[src/rtl/rs232_avm_scheduler.sv]
// rs232_avm_scheduler
// Avalon-MM master that time-shares one RS232 UART core between a receive
// stream and a transmit requester. It polls the UART status register and
// then performs at most one data read (RX) or one data write (TX) per poll.
// Received bytes land in a small first-word-fall-through FIFO. Transmit
// bytes wait in a one-entry holding register.
//
// Ports
//   avm_clk, avm_rst        clock, asynchronous active-high reset
//   avm_address/read/write  registered Avalon master command
//   avm_writedata           {24'b0, byte} for TX writes
//   avm_readdata            status word or received byte
//   avm_waitrequest         slave stall; command held while high
//   rx_data/rx_valid        FIFO head byte / FIFO not empty
//   rx_ready                consumer pops the head when rx_valid is high
//   tx_data/tx_valid        byte offered for transmission
//   tx_ready                holding register empty
//   fifo_count              RX FIFO occupancy
module rs232_avm_scheduler #(
  parameter int FIFO_DEPTH  = 4,
  parameter int DATA_ADDR   = 0,
  parameter int STATUS_ADDR = 8,
  parameter int RX_OK_BIT   = 7,
  parameter int TX_OK_BIT   = 6
) (
  input  logic                        avm_clk,
  input  logic                        avm_rst,
  output logic [4:0]                  avm_address,
  output logic                        avm_read,
  input  logic [31:0]                 avm_readdata,
  output logic                        avm_write,
  output logic [31:0]                 avm_writedata,
  input  logic                        avm_waitrequest,
  output logic [7:0]                  rx_data,
  output logic                        rx_valid,
  input  logic                        rx_ready,
  input  logic [7:0]                  tx_data,
  input  logic                        tx_valid,
  output logic                        tx_ready,
  output logic [$clog2(FIFO_DEPTH):0] fifo_count
);

  localparam int          AW       = $clog2(FIFO_DEPTH);
  localparam logic [AW:0] FULL_CNT = (AW+1)'(FIFO_DEPTH);
  localparam logic [4:0]  DATA_A   = 5'(DATA_ADDR);
  localparam logic [4:0]  STATUS_A = 5'(STATUS_ADDR);

  typedef enum logic [1:0] {S_STATUS, S_DECIDE, S_RX_READ, S_TX_WRITE} state_t;

  state_t        state;
  logic          rx_ok;
  logic          tx_ok;
  logic          last_grant_tx;
  logic          tx_full;
  logic [7:0]    tx_hold;
  logic [7:0]    mem [FIFO_DEPTH];
  logic [AW-1:0] wr_ptr;
  logic [AW-1:0] rd_ptr;
  logic          rx_elig;
  logic          tx_elig;
  logic          push;
  logic          pop;
  logic          tx_take;
  logic          tx_done;
  logic          unused_readdata;

  // Only the flag bits and the low byte of the read word carry meaning.
  assign unused_readdata = ^avm_readdata;

  assign rx_elig  = rx_ok && (fifo_count < FULL_CNT);
  assign tx_elig  = tx_ok && tx_full;
  assign push     = (state == S_RX_READ) && avm_read && !avm_waitrequest;
  assign tx_done  = (state == S_TX_WRITE) && avm_write && !avm_waitrequest;
  assign pop      = rx_valid && rx_ready;
  assign tx_ready = ~tx_full;
  assign tx_take  = tx_valid && !tx_full;
  assign rx_valid = (fifo_count != '0);
  assign rx_data  = rx_valid ? mem[rd_ptr] : 8'h00;

  // Command FSM: strobes are loaded on the transition into each access state,
  // so a data access follows the decide cycle with no bubble. Out of reset the
  // status read has not been issued yet, which S_STATUS detects by a low strobe.
  always_ff @(posedge avm_clk or posedge avm_rst) begin
    if (avm_rst) begin
      state         <= S_STATUS;
      avm_read      <= 1'b0;
      avm_write     <= 1'b0;
      avm_address   <= '0;
      avm_writedata <= '0;
      rx_ok         <= 1'b0;
      tx_ok         <= 1'b0;
      last_grant_tx <= 1'b1;
    end else begin
      case (state)
        S_STATUS: begin
          if (!avm_read) begin
            avm_read    <= 1'b1;
            avm_address <= STATUS_A;
          end else if (!avm_waitrequest) begin
            rx_ok    <= avm_readdata[RX_OK_BIT];
            tx_ok    <= avm_readdata[TX_OK_BIT];
            avm_read <= 1'b0;
            state    <= S_DECIDE;
          end
        end
        S_DECIDE: begin
          // On a tie, the side that did not win last time gets the grant.
          if (rx_elig && (!tx_elig || last_grant_tx)) begin
            state         <= S_RX_READ;
            avm_read      <= 1'b1;
            avm_address   <= DATA_A;
            last_grant_tx <= 1'b0;
          end else if (tx_elig) begin
            state         <= S_TX_WRITE;
            avm_write     <= 1'b1;
            avm_address   <= DATA_A;
            avm_writedata <= {24'h0, tx_hold};
            last_grant_tx <= 1'b1;
          end else begin
            state       <= S_STATUS;
            avm_read    <= 1'b1;
            avm_address <= STATUS_A;
          end
        end
        S_RX_READ: begin
          if (!avm_waitrequest) begin
            state       <= S_STATUS;
            avm_address <= STATUS_A;
          end
        end
        S_TX_WRITE: begin
          if (!avm_waitrequest) begin
            state       <= S_STATUS;
            avm_write   <= 1'b0;
            avm_read    <= 1'b1;
            avm_address <= STATUS_A;
          end
        end
        default: state <= S_STATUS;
      endcase
    end
  end

  // TX holding register control
  always_ff @(posedge avm_clk or posedge avm_rst) begin
    if (avm_rst) begin
      tx_full <= 1'b0;
    end else if (tx_take) begin
      tx_full <= 1'b1;
    end else if (tx_done) begin
      tx_full <= 1'b0;
    end
  end

  always_ff @(posedge avm_clk) begin
    if (tx_take) begin
      tx_hold <= tx_data;
    end
  end

  // RX FIFO control: pointers wrap naturally at the power-of-two depth
  always_ff @(posedge avm_clk or posedge avm_rst) begin
    if (avm_rst) begin
      wr_ptr     <= '0;
      rd_ptr     <= '0;
      fifo_count <= '0;
    end else begin
      if (push) begin
        wr_ptr <= wr_ptr + 1'b1;
      end
      if (pop) begin
        rd_ptr <= rd_ptr + 1'b1;
      end
      if (push && !pop) begin
        fifo_count <= fifo_count + 1'b1;
      end else if (pop && !push) begin
        fifo_count <= fifo_count - 1'b1;
      end
    end
  end

  always_ff @(posedge avm_clk) begin
    if (push) begin
      mem[wr_ptr] <= avm_readdata[7:0];
    end
  end

endmodule

[config.mk]
export PLATFORM = ihp-sg13g2
export DESIGN_NAME = rs232_avm_scheduler
export DESIGN_NICKNAME = d
export VERILOG_FILES = /design/src/rtl/rs232_avm_scheduler.sv
export SDC_FILE = /design/constraint.sdc
export NUM_CORES = 1
export LEC_CHECK = 0
export BUFFER_PORTS_ARGS = -buffer_cell sg13g2_buf_2
export CAP_MARGIN = 40
export CORE_AREA = 20 20 119 122
export DETAILED_ROUTE_END_ITERATION = 10
export DIE_AREA = 0 0 139 142
export PLACE_DENSITY = 0.88
export SYNTH_ARGS = -nofsm -noshare
export SYNTH_HDL_FRONTEND = slang
export SYNTH_SLANG_ARGS = --single-unit
[constraint.sdc]
create_clock -name avm_clk -period 1.8 [get_ports avm_clk]
set_input_delay 0.27 -clock avm_clk [delete_from_list [all_inputs] [get_ports avm_clk]]
set_output_delay 0.27 -clock avm_clk [all_outputs]
set_load 0.02 [all_outputs]
==> flow_metrics.tcl, run 1 <==
set metrics [dict create \
    run_status "finished, violations left" \
    violations "max-fanout violations" \
    max_freq_mhz 661.2 \
    grt_pass1_vias 1989 \
    setup_violations 0 \
    leakage_uw 0.2477 \
    wirelength_mm 8.849 \
    dp_hpwl_mm 6.834 \
    synth_xor_xnor_area_share_pct 1.361 \
    ant_nets 0 \
    ys_top_cells_by_count "dfrbpq_1, mux2_1, buf_1" \
    grt_max_degree 17 \
    synth_cell_type_count 28 \
    critPathArrivalTime_ns 1.24 \
    rows 26 \
    cts_hold_buffers 0 \
    fill_cells 437 \
    clk_pin_slew_ns 0.03 \
    drv_fanout 1 \
    synth_area_leaders "dfrbpq_1, mux2_1, mux4_1" \
    synth_largest_area_cell "dfrbpq_1" \
    port_buffers 44 \
    reg2reg_setup_slack_ns 0.51 \
    numCtsBuffers 17 \
    fin_setup_tns_ns 0 \
    crit_type "reg -> out" \
    grt_antenna_before_repair 0 \
    fin_nets 381 \
    grt_pass1_wl_mm 13.64 \
    synth.most_common_cell "dfrbpq_1" \
    path_max_fanout 8 \
    first_pass_iters 4 \
    seq_area_frac_synth_pct 58.78 \
    avgSynthCellArea_um2 23.09 \
    switching_power_uw 1322 \
    initialDrtViolationCount 75 \
    cap_violations 0 \
    die_x_um 139 \
    routabilityCongestion 0.5333 \
    hold_viol 0 \
    clk_path_buf_depth 2 \
    p_per_area_nw_per_um2 883.8 \
    period_share_pct 84.03 \
    start_util_pct 55.16 \
    wl_per_cell_um 26.49 \
    power_uw 5673 \
    multi_input_area_um2 1878 \
    required_ns 1.53 \
    synth-simple-area-share_pct 8.129 \
    synth_ff_type "dfrbpq_1" \
    slew_headroom_pct 88.87 \
    slew_violations 0 \
    clkPwrFrac_pct 18.3 \
    pwr-share-comb_pct 26.9 \
    yosysWarnings 1 \
    die-area_um2 19740 \
    start_kind "register" \
    max_slew.worst_pin.slew_ns 0.2790 \
    synth_compound_area_share_pct 2.993 \
    swShare_pct 23.30 \
    synthCells 231 \
    synthesis.area_um2 5334 \
    core-area_um2 9671 \
    remaining_drc_errors 0 \
    cts.sinks 64 \
    drive_gt1_share_pct 19.76 \
    hold_class "in -> reg" \
    track_usage_pct 6.539 \
    taps 0 \
    io_pins 97 \
    overflow 0 \
    cts-htree-levels 4 \
    postCtsSetupBuffers 0 \
    synth_comb_area_leader "multiplexers" \
    power_frac_seq_pct 54.9 \
    fin_skew_ns 0.004528 \
    cts_resized 0 \
    fp.dieH_um 142 \
    clk-insertion-delay-late_ns 0.33 \
    cts_root_buf "buf_4" \
    rsz0062_at_grt "no" \
    synth-seq-cells 64 \
    internal-power_uw 4351 \
    endpoint_kind "output pin" \
    area_delta_synth_final_pct 20.34 \
    via_per_inst 5.494 \
    muxShareOfSynthArea_pct 22.72 \
    route.vias.total 1835 \
    yosys.area.top_type_share_pct 58.78 \
    fin_crit_ns 1.513 \
    seqCellArea_um2 3135 \
    peakVddDrop_v 0.009436 \
    antenna_cells 0 \
    cts_tree "done" \
]
[area by class of cell]
class	instances	area share, %
flip-flops and latches	64	48.84
multi-input cells	123	29.25
tie cells	68	7.688
repair buffers	56	7.603
clock buffers	17	6.105
inverters	6	0.5088
[logic make-up after synthesis]
group / after synthesis
AND/OR/NAND/NOR: 45
buffers and inverters: 42
AO/OA/AOI/OAI: 15
flip-flops: 64
XOR/XNOR: 5
other: 2
multiplexers: 58
[final timing paths]
path | from | cells past startpoint | end
min | tx_data[3] | 2 | tx_hold[3]
max reg2reg | state[0] | 4 | mem[2][7]
min in group asynchronous | avm_rst | 2 | avm_writedata[1]
max | rd_ptr[0] | 4 | rx_data[7]
max in group asynchronous | avm_rst | 4 | tx_ok
min reg2reg | rd_ptr[0] | 1 | rd_ptr[0]
[critical path, cell delays in order (launching register included)]
cell	delay, ns
dfrbpq_1	0.20
buf_2	0.23
mux4_1	0.30
and2_1	0.09
buf_2	0.10
[registers in the layout (all words and copies together), names as in the netlist]
name	count
avm_address	1
avm_read	1
avm_write	1
avm_writedata	8
fifo_count	3
last_grant_tx	1
mem	32
rd_ptr	2
rx_ok	1
state	2
tx_full	1
tx_hold	8
tx_ok	1
wr_ptr	2
[layout by cell type, fill, tap and decap left out]
cell type / synthesis / layout
inv_1: 6 / 6
and2_1: 9 / 9
tielo: 1 / 28
nor2b_1: 4 / 4
a221oi_1: 3 / 3
buf_4: 1 / 1
nor4_1: 1 / 1
a21oi_1: 3 / 3
nor2_1: 4 / 4
xnor2_1: 5 / 5
or2_1: 2 / 2
nor3_1: 3 / 3
nand2_1: 5 / 5
buf_2: 3 / 45
nor3_2: 2 / 2
mux4_1: 8 / 8
mux2_1: 50 / 50
dfrbpq_1: 64 / 64
tiehi: 1 / 40
buf_8: 0 / 16
a21o_1: 2 / 2
o21ai_1: 7 / 7
and3_1: 2 / 2
nand2b_2: 2 / 2
nand3_1: 5 / 5
nand3b_1: 1 / 1
or3_1: 1 / 1
nand2b_1: 4 / 4
buf_1: 32 / 11
[through the flow]
stage / setup slack [ns] / area [um^2] / hold slack [ns] / utilization (%) / cells
6_report: 0.2875 / 6419 / 0.1324 / 66.38 / 334
5_1_grt: 0.2226 / 6419 / 0.1087 / 66.38 / 334
4_1_cts: 0.2759 / 6419 / 0.1175 / 66.38 / 334
3_5_place_dp: 0.3959 / 6027 / 0.2874 / 62.33 / 317
3_3_place_gp: 0.4131 / 6027 / 0.2817 / 62.33 / 317
2_1_floorplan: 0.6492 / 5813 / 0.2703 / - / 297
[metal layers]
layer   wire length [um]  GRT usage [%]
Metal2              4993          17.41
Metal3              3647          9.797
Metal4               207              0
Metal5                 0              0
[power groups by stage]
stage	combinational, uW	sequential, uW	clock, uW
global placement	1490	3100	0
detailed placement	1520	3140	0
global route	1640	3160	1110
finish	1530	3110	1040
CTS	1540	3120	1050
floorplan	1090	3110	0
Note: power is estimated with default switching activity, not from simulation.
==> run 2, diff against run 1 <==
--- a/config.mk
+++ b/config.mk
@@ -7,10 +7,10 @@
 export LEC_CHECK = 0
 export BUFFER_PORTS_ARGS = -buffer_cell sg13g2_buf_2
 export CAP_MARGIN = 40
-export CORE_AREA = 20 20 119 122
+export CORE_AREA = 20 20 123 126
 export DETAILED_ROUTE_END_ITERATION = 10
-export DIE_AREA = 0 0 139 142
-export PLACE_DENSITY = 0.88
+export DIE_AREA = 0 0 143 146
+export PLACE_DENSITY = 0.82
 export SYNTH_ARGS = -nofsm -noshare
 export SYNTH_HDL_FRONTEND = slang
 export SYNTH_SLANG_ARGS = --single-unit
==> constraint.sdc (replaced) <==
create_clock -name avm_clk -period 1.5 [get_ports avm_clk]
set_input_delay 0.225 -clock avm_clk [delete_from_list [all_inputs] [get_ports avm_clk]]
set_output_delay 0.225 -clock avm_clk [all_outputs]
set_load 0.02 [all_outputs]
==> flow_metrics.tcl, run 2 (synthesized netlist as in run 1, its figures left out) <==
set metrics [dict create \
    reg2reg_setup_slack_ns 0.22 \
    grt_pass1_vias 1966 \
    worst_slack_ns 0.09035 \
    hold-path-endpoint "tx_hold[2]" \
    r2r-start "state[1]" \
    track_usage_pct 5.811 \
    cts_hold_buffers 0 \
    required_ns 1.27 \
    instances_no_fill 337 \
    grt_max_degree 17 \
    clk_pin_slew_ns 0.03 \
    fin_skew_ns 0.003177 \
    largest_reg_flops 32 \
    routabilityCongestion 0.5352 \
    die-area_um2 20880 \
    cts_root_buf "buf_4" \
    multi_input_area_um2 1878 \
    initialDrtViolationCount 67 \
    max_slew.worst_pin.slew_ns 0.3013 \
    numCtsBuffers 17 \
    rsz0062_at_grt "no" \
    cap_violations 0 \
    fp.dieH_um 146 \
    cts-htree-levels 4 \
    wl_per_cell_um 25.23 \
    hold_viol 0 \
    postCtsSetupBuffers 0 \
    io_pins 97 \
    dp_hpwl_mm 6.717 \
    max_freq_mhz 709.4 \
    overflow 0 \
    cts_resized 0 \
    crit_type "reg -> out" \
    taps 0 \
    hold_class "in -> reg" \
    port_buffers 44 \
    p_per_area_nw_per_um2 1052 \
    path_max_fanout 6 \
    power_uw 6810 \
    drv_fanout 1 \
    regMostFlops "mem" \
    slew_violations 0 \
    endpoint_kind "output pin" \
    design_area_um2 6476 \
    run_status "finished, violations left" \
    peakVddDrop_v 0.01253 \
    final_cell_mix "dfrbpq_1, mux2_1, buf_2" \
    violations "max-fanout violations" \
    min_from "tx_data[2]" \
    layout_commonest_cell "dfrbpq_1" \
    antenna_cells 0 \
    remaining_drc_errors 0 \
    ant_nets 0 \
    fill_cells 505 \
    regToRegEndpoint "mem[1][6]" \
    start_util_pct 50.88 \
    fin_setup_tns_ns 0 \
    seqCellArea_um2 3135 \
    critPathArrivalTime_ns 1.18 \
    first_pass_iters 5 \
    rows 27 \
    fin_crit_ns 1.410 \
    reg_top3 "mem (32), avm_writedata (8), tx_hold (8)" \
    route.vias.total 1810 \
    start_kind "register" \
    place_area_um2 6084 \
    slew_headroom_pct 87.98 \
    drive_gt1_share_pct 20.47 \
    clk_path_buf_depth 2 \
    leakage_uw 0.2929 \
    via_per_inst 5.371 \
    ff2ff_path_depth 5 \
    grt_antenna_before_repair 0 \
    clk-insertion-delay-late_ns 0.33 \
    die_x_um 143 \
    cts.sinks 64 \
    place_inst 320 \
    pre_cts_ws_ns 0.1583 \
    fin_nets 384 \
    area_delta_synth_final_pct 21.39 \
    cts_tree "done" \
    grt_pass1_wl_mm 12.84 \
    hold_path_depth 2 \
    period_share_pct 93.98 \
    core-area_um2 10480 \
    wirelength_mm 8.501 \
    setup_violations 0 \
]
-- run 2: changes by cell type in the layout (fill, tap and decap cells not counted) --
cell / change
buf_2: +1
buf_8: +2
-- run 2: area by class of cell --
class                           instances  area share, %
Sequential cell                        64          48.42
Inverter                                6         0.5043
Tie cell                               68          7.621
Clock buffer                           17          6.052
Timing Repair Buffer                   59          8.406
Multi-Input combinational cell        123          29.00
-- run 2: per-stage QoR --
step / utilization, % / hold slack, ns
3_5_place_dp: 58.03 / 0.3027
4_1_cts: 61.77 / 0.07536
3_3_place_gp: 58.03 / 0.2819
6_report: 61.77 / 0.08693
2_1_floorplan: - / 0.2703
5_1_grt: 61.77 / 0.06346
-- run 2: worst max path at each step --
stage | start | end | slack, ns
3_3_place_gp | avm_waitrequest | mem[1][4] | 0.20
2_1_floorplan | avm_read | mem[1][0] | 0.38
6_report | rd_ptr[0] | rx_data[7] | 0.09
4_1_cts | rd_ptr[0] | rx_data[7] | 0.08
5_1_grt | fifo_count[1] | rx_data[5] | 0.03
3_5_place_dp | avm_waitrequest | mem[1][6] | 0.16
-- run 2: layer usage --
layer   vias to the layer above  global-route usage (%)  routed length, um
Metal1                      992                       -                  -
Metal4                        0                       0                 88
Metal5                        -                       0                  0
Metal2                      793                   14.20               4730
Metal3                       25                   9.492               3682
-- run 2: power by group --
part,switching [uW],total (uW),internal [uW]
clock,444,1250,801
sequential,342,3750,3410
combinational,777,1810,1040
-- run 2: critical path: stages, from the launching register on --
cell and delay (ns):
dfrbpq_1 0.29, buf_8 0.15, mux4_1 0.24, and2_1 0.08, buf_2 0.09
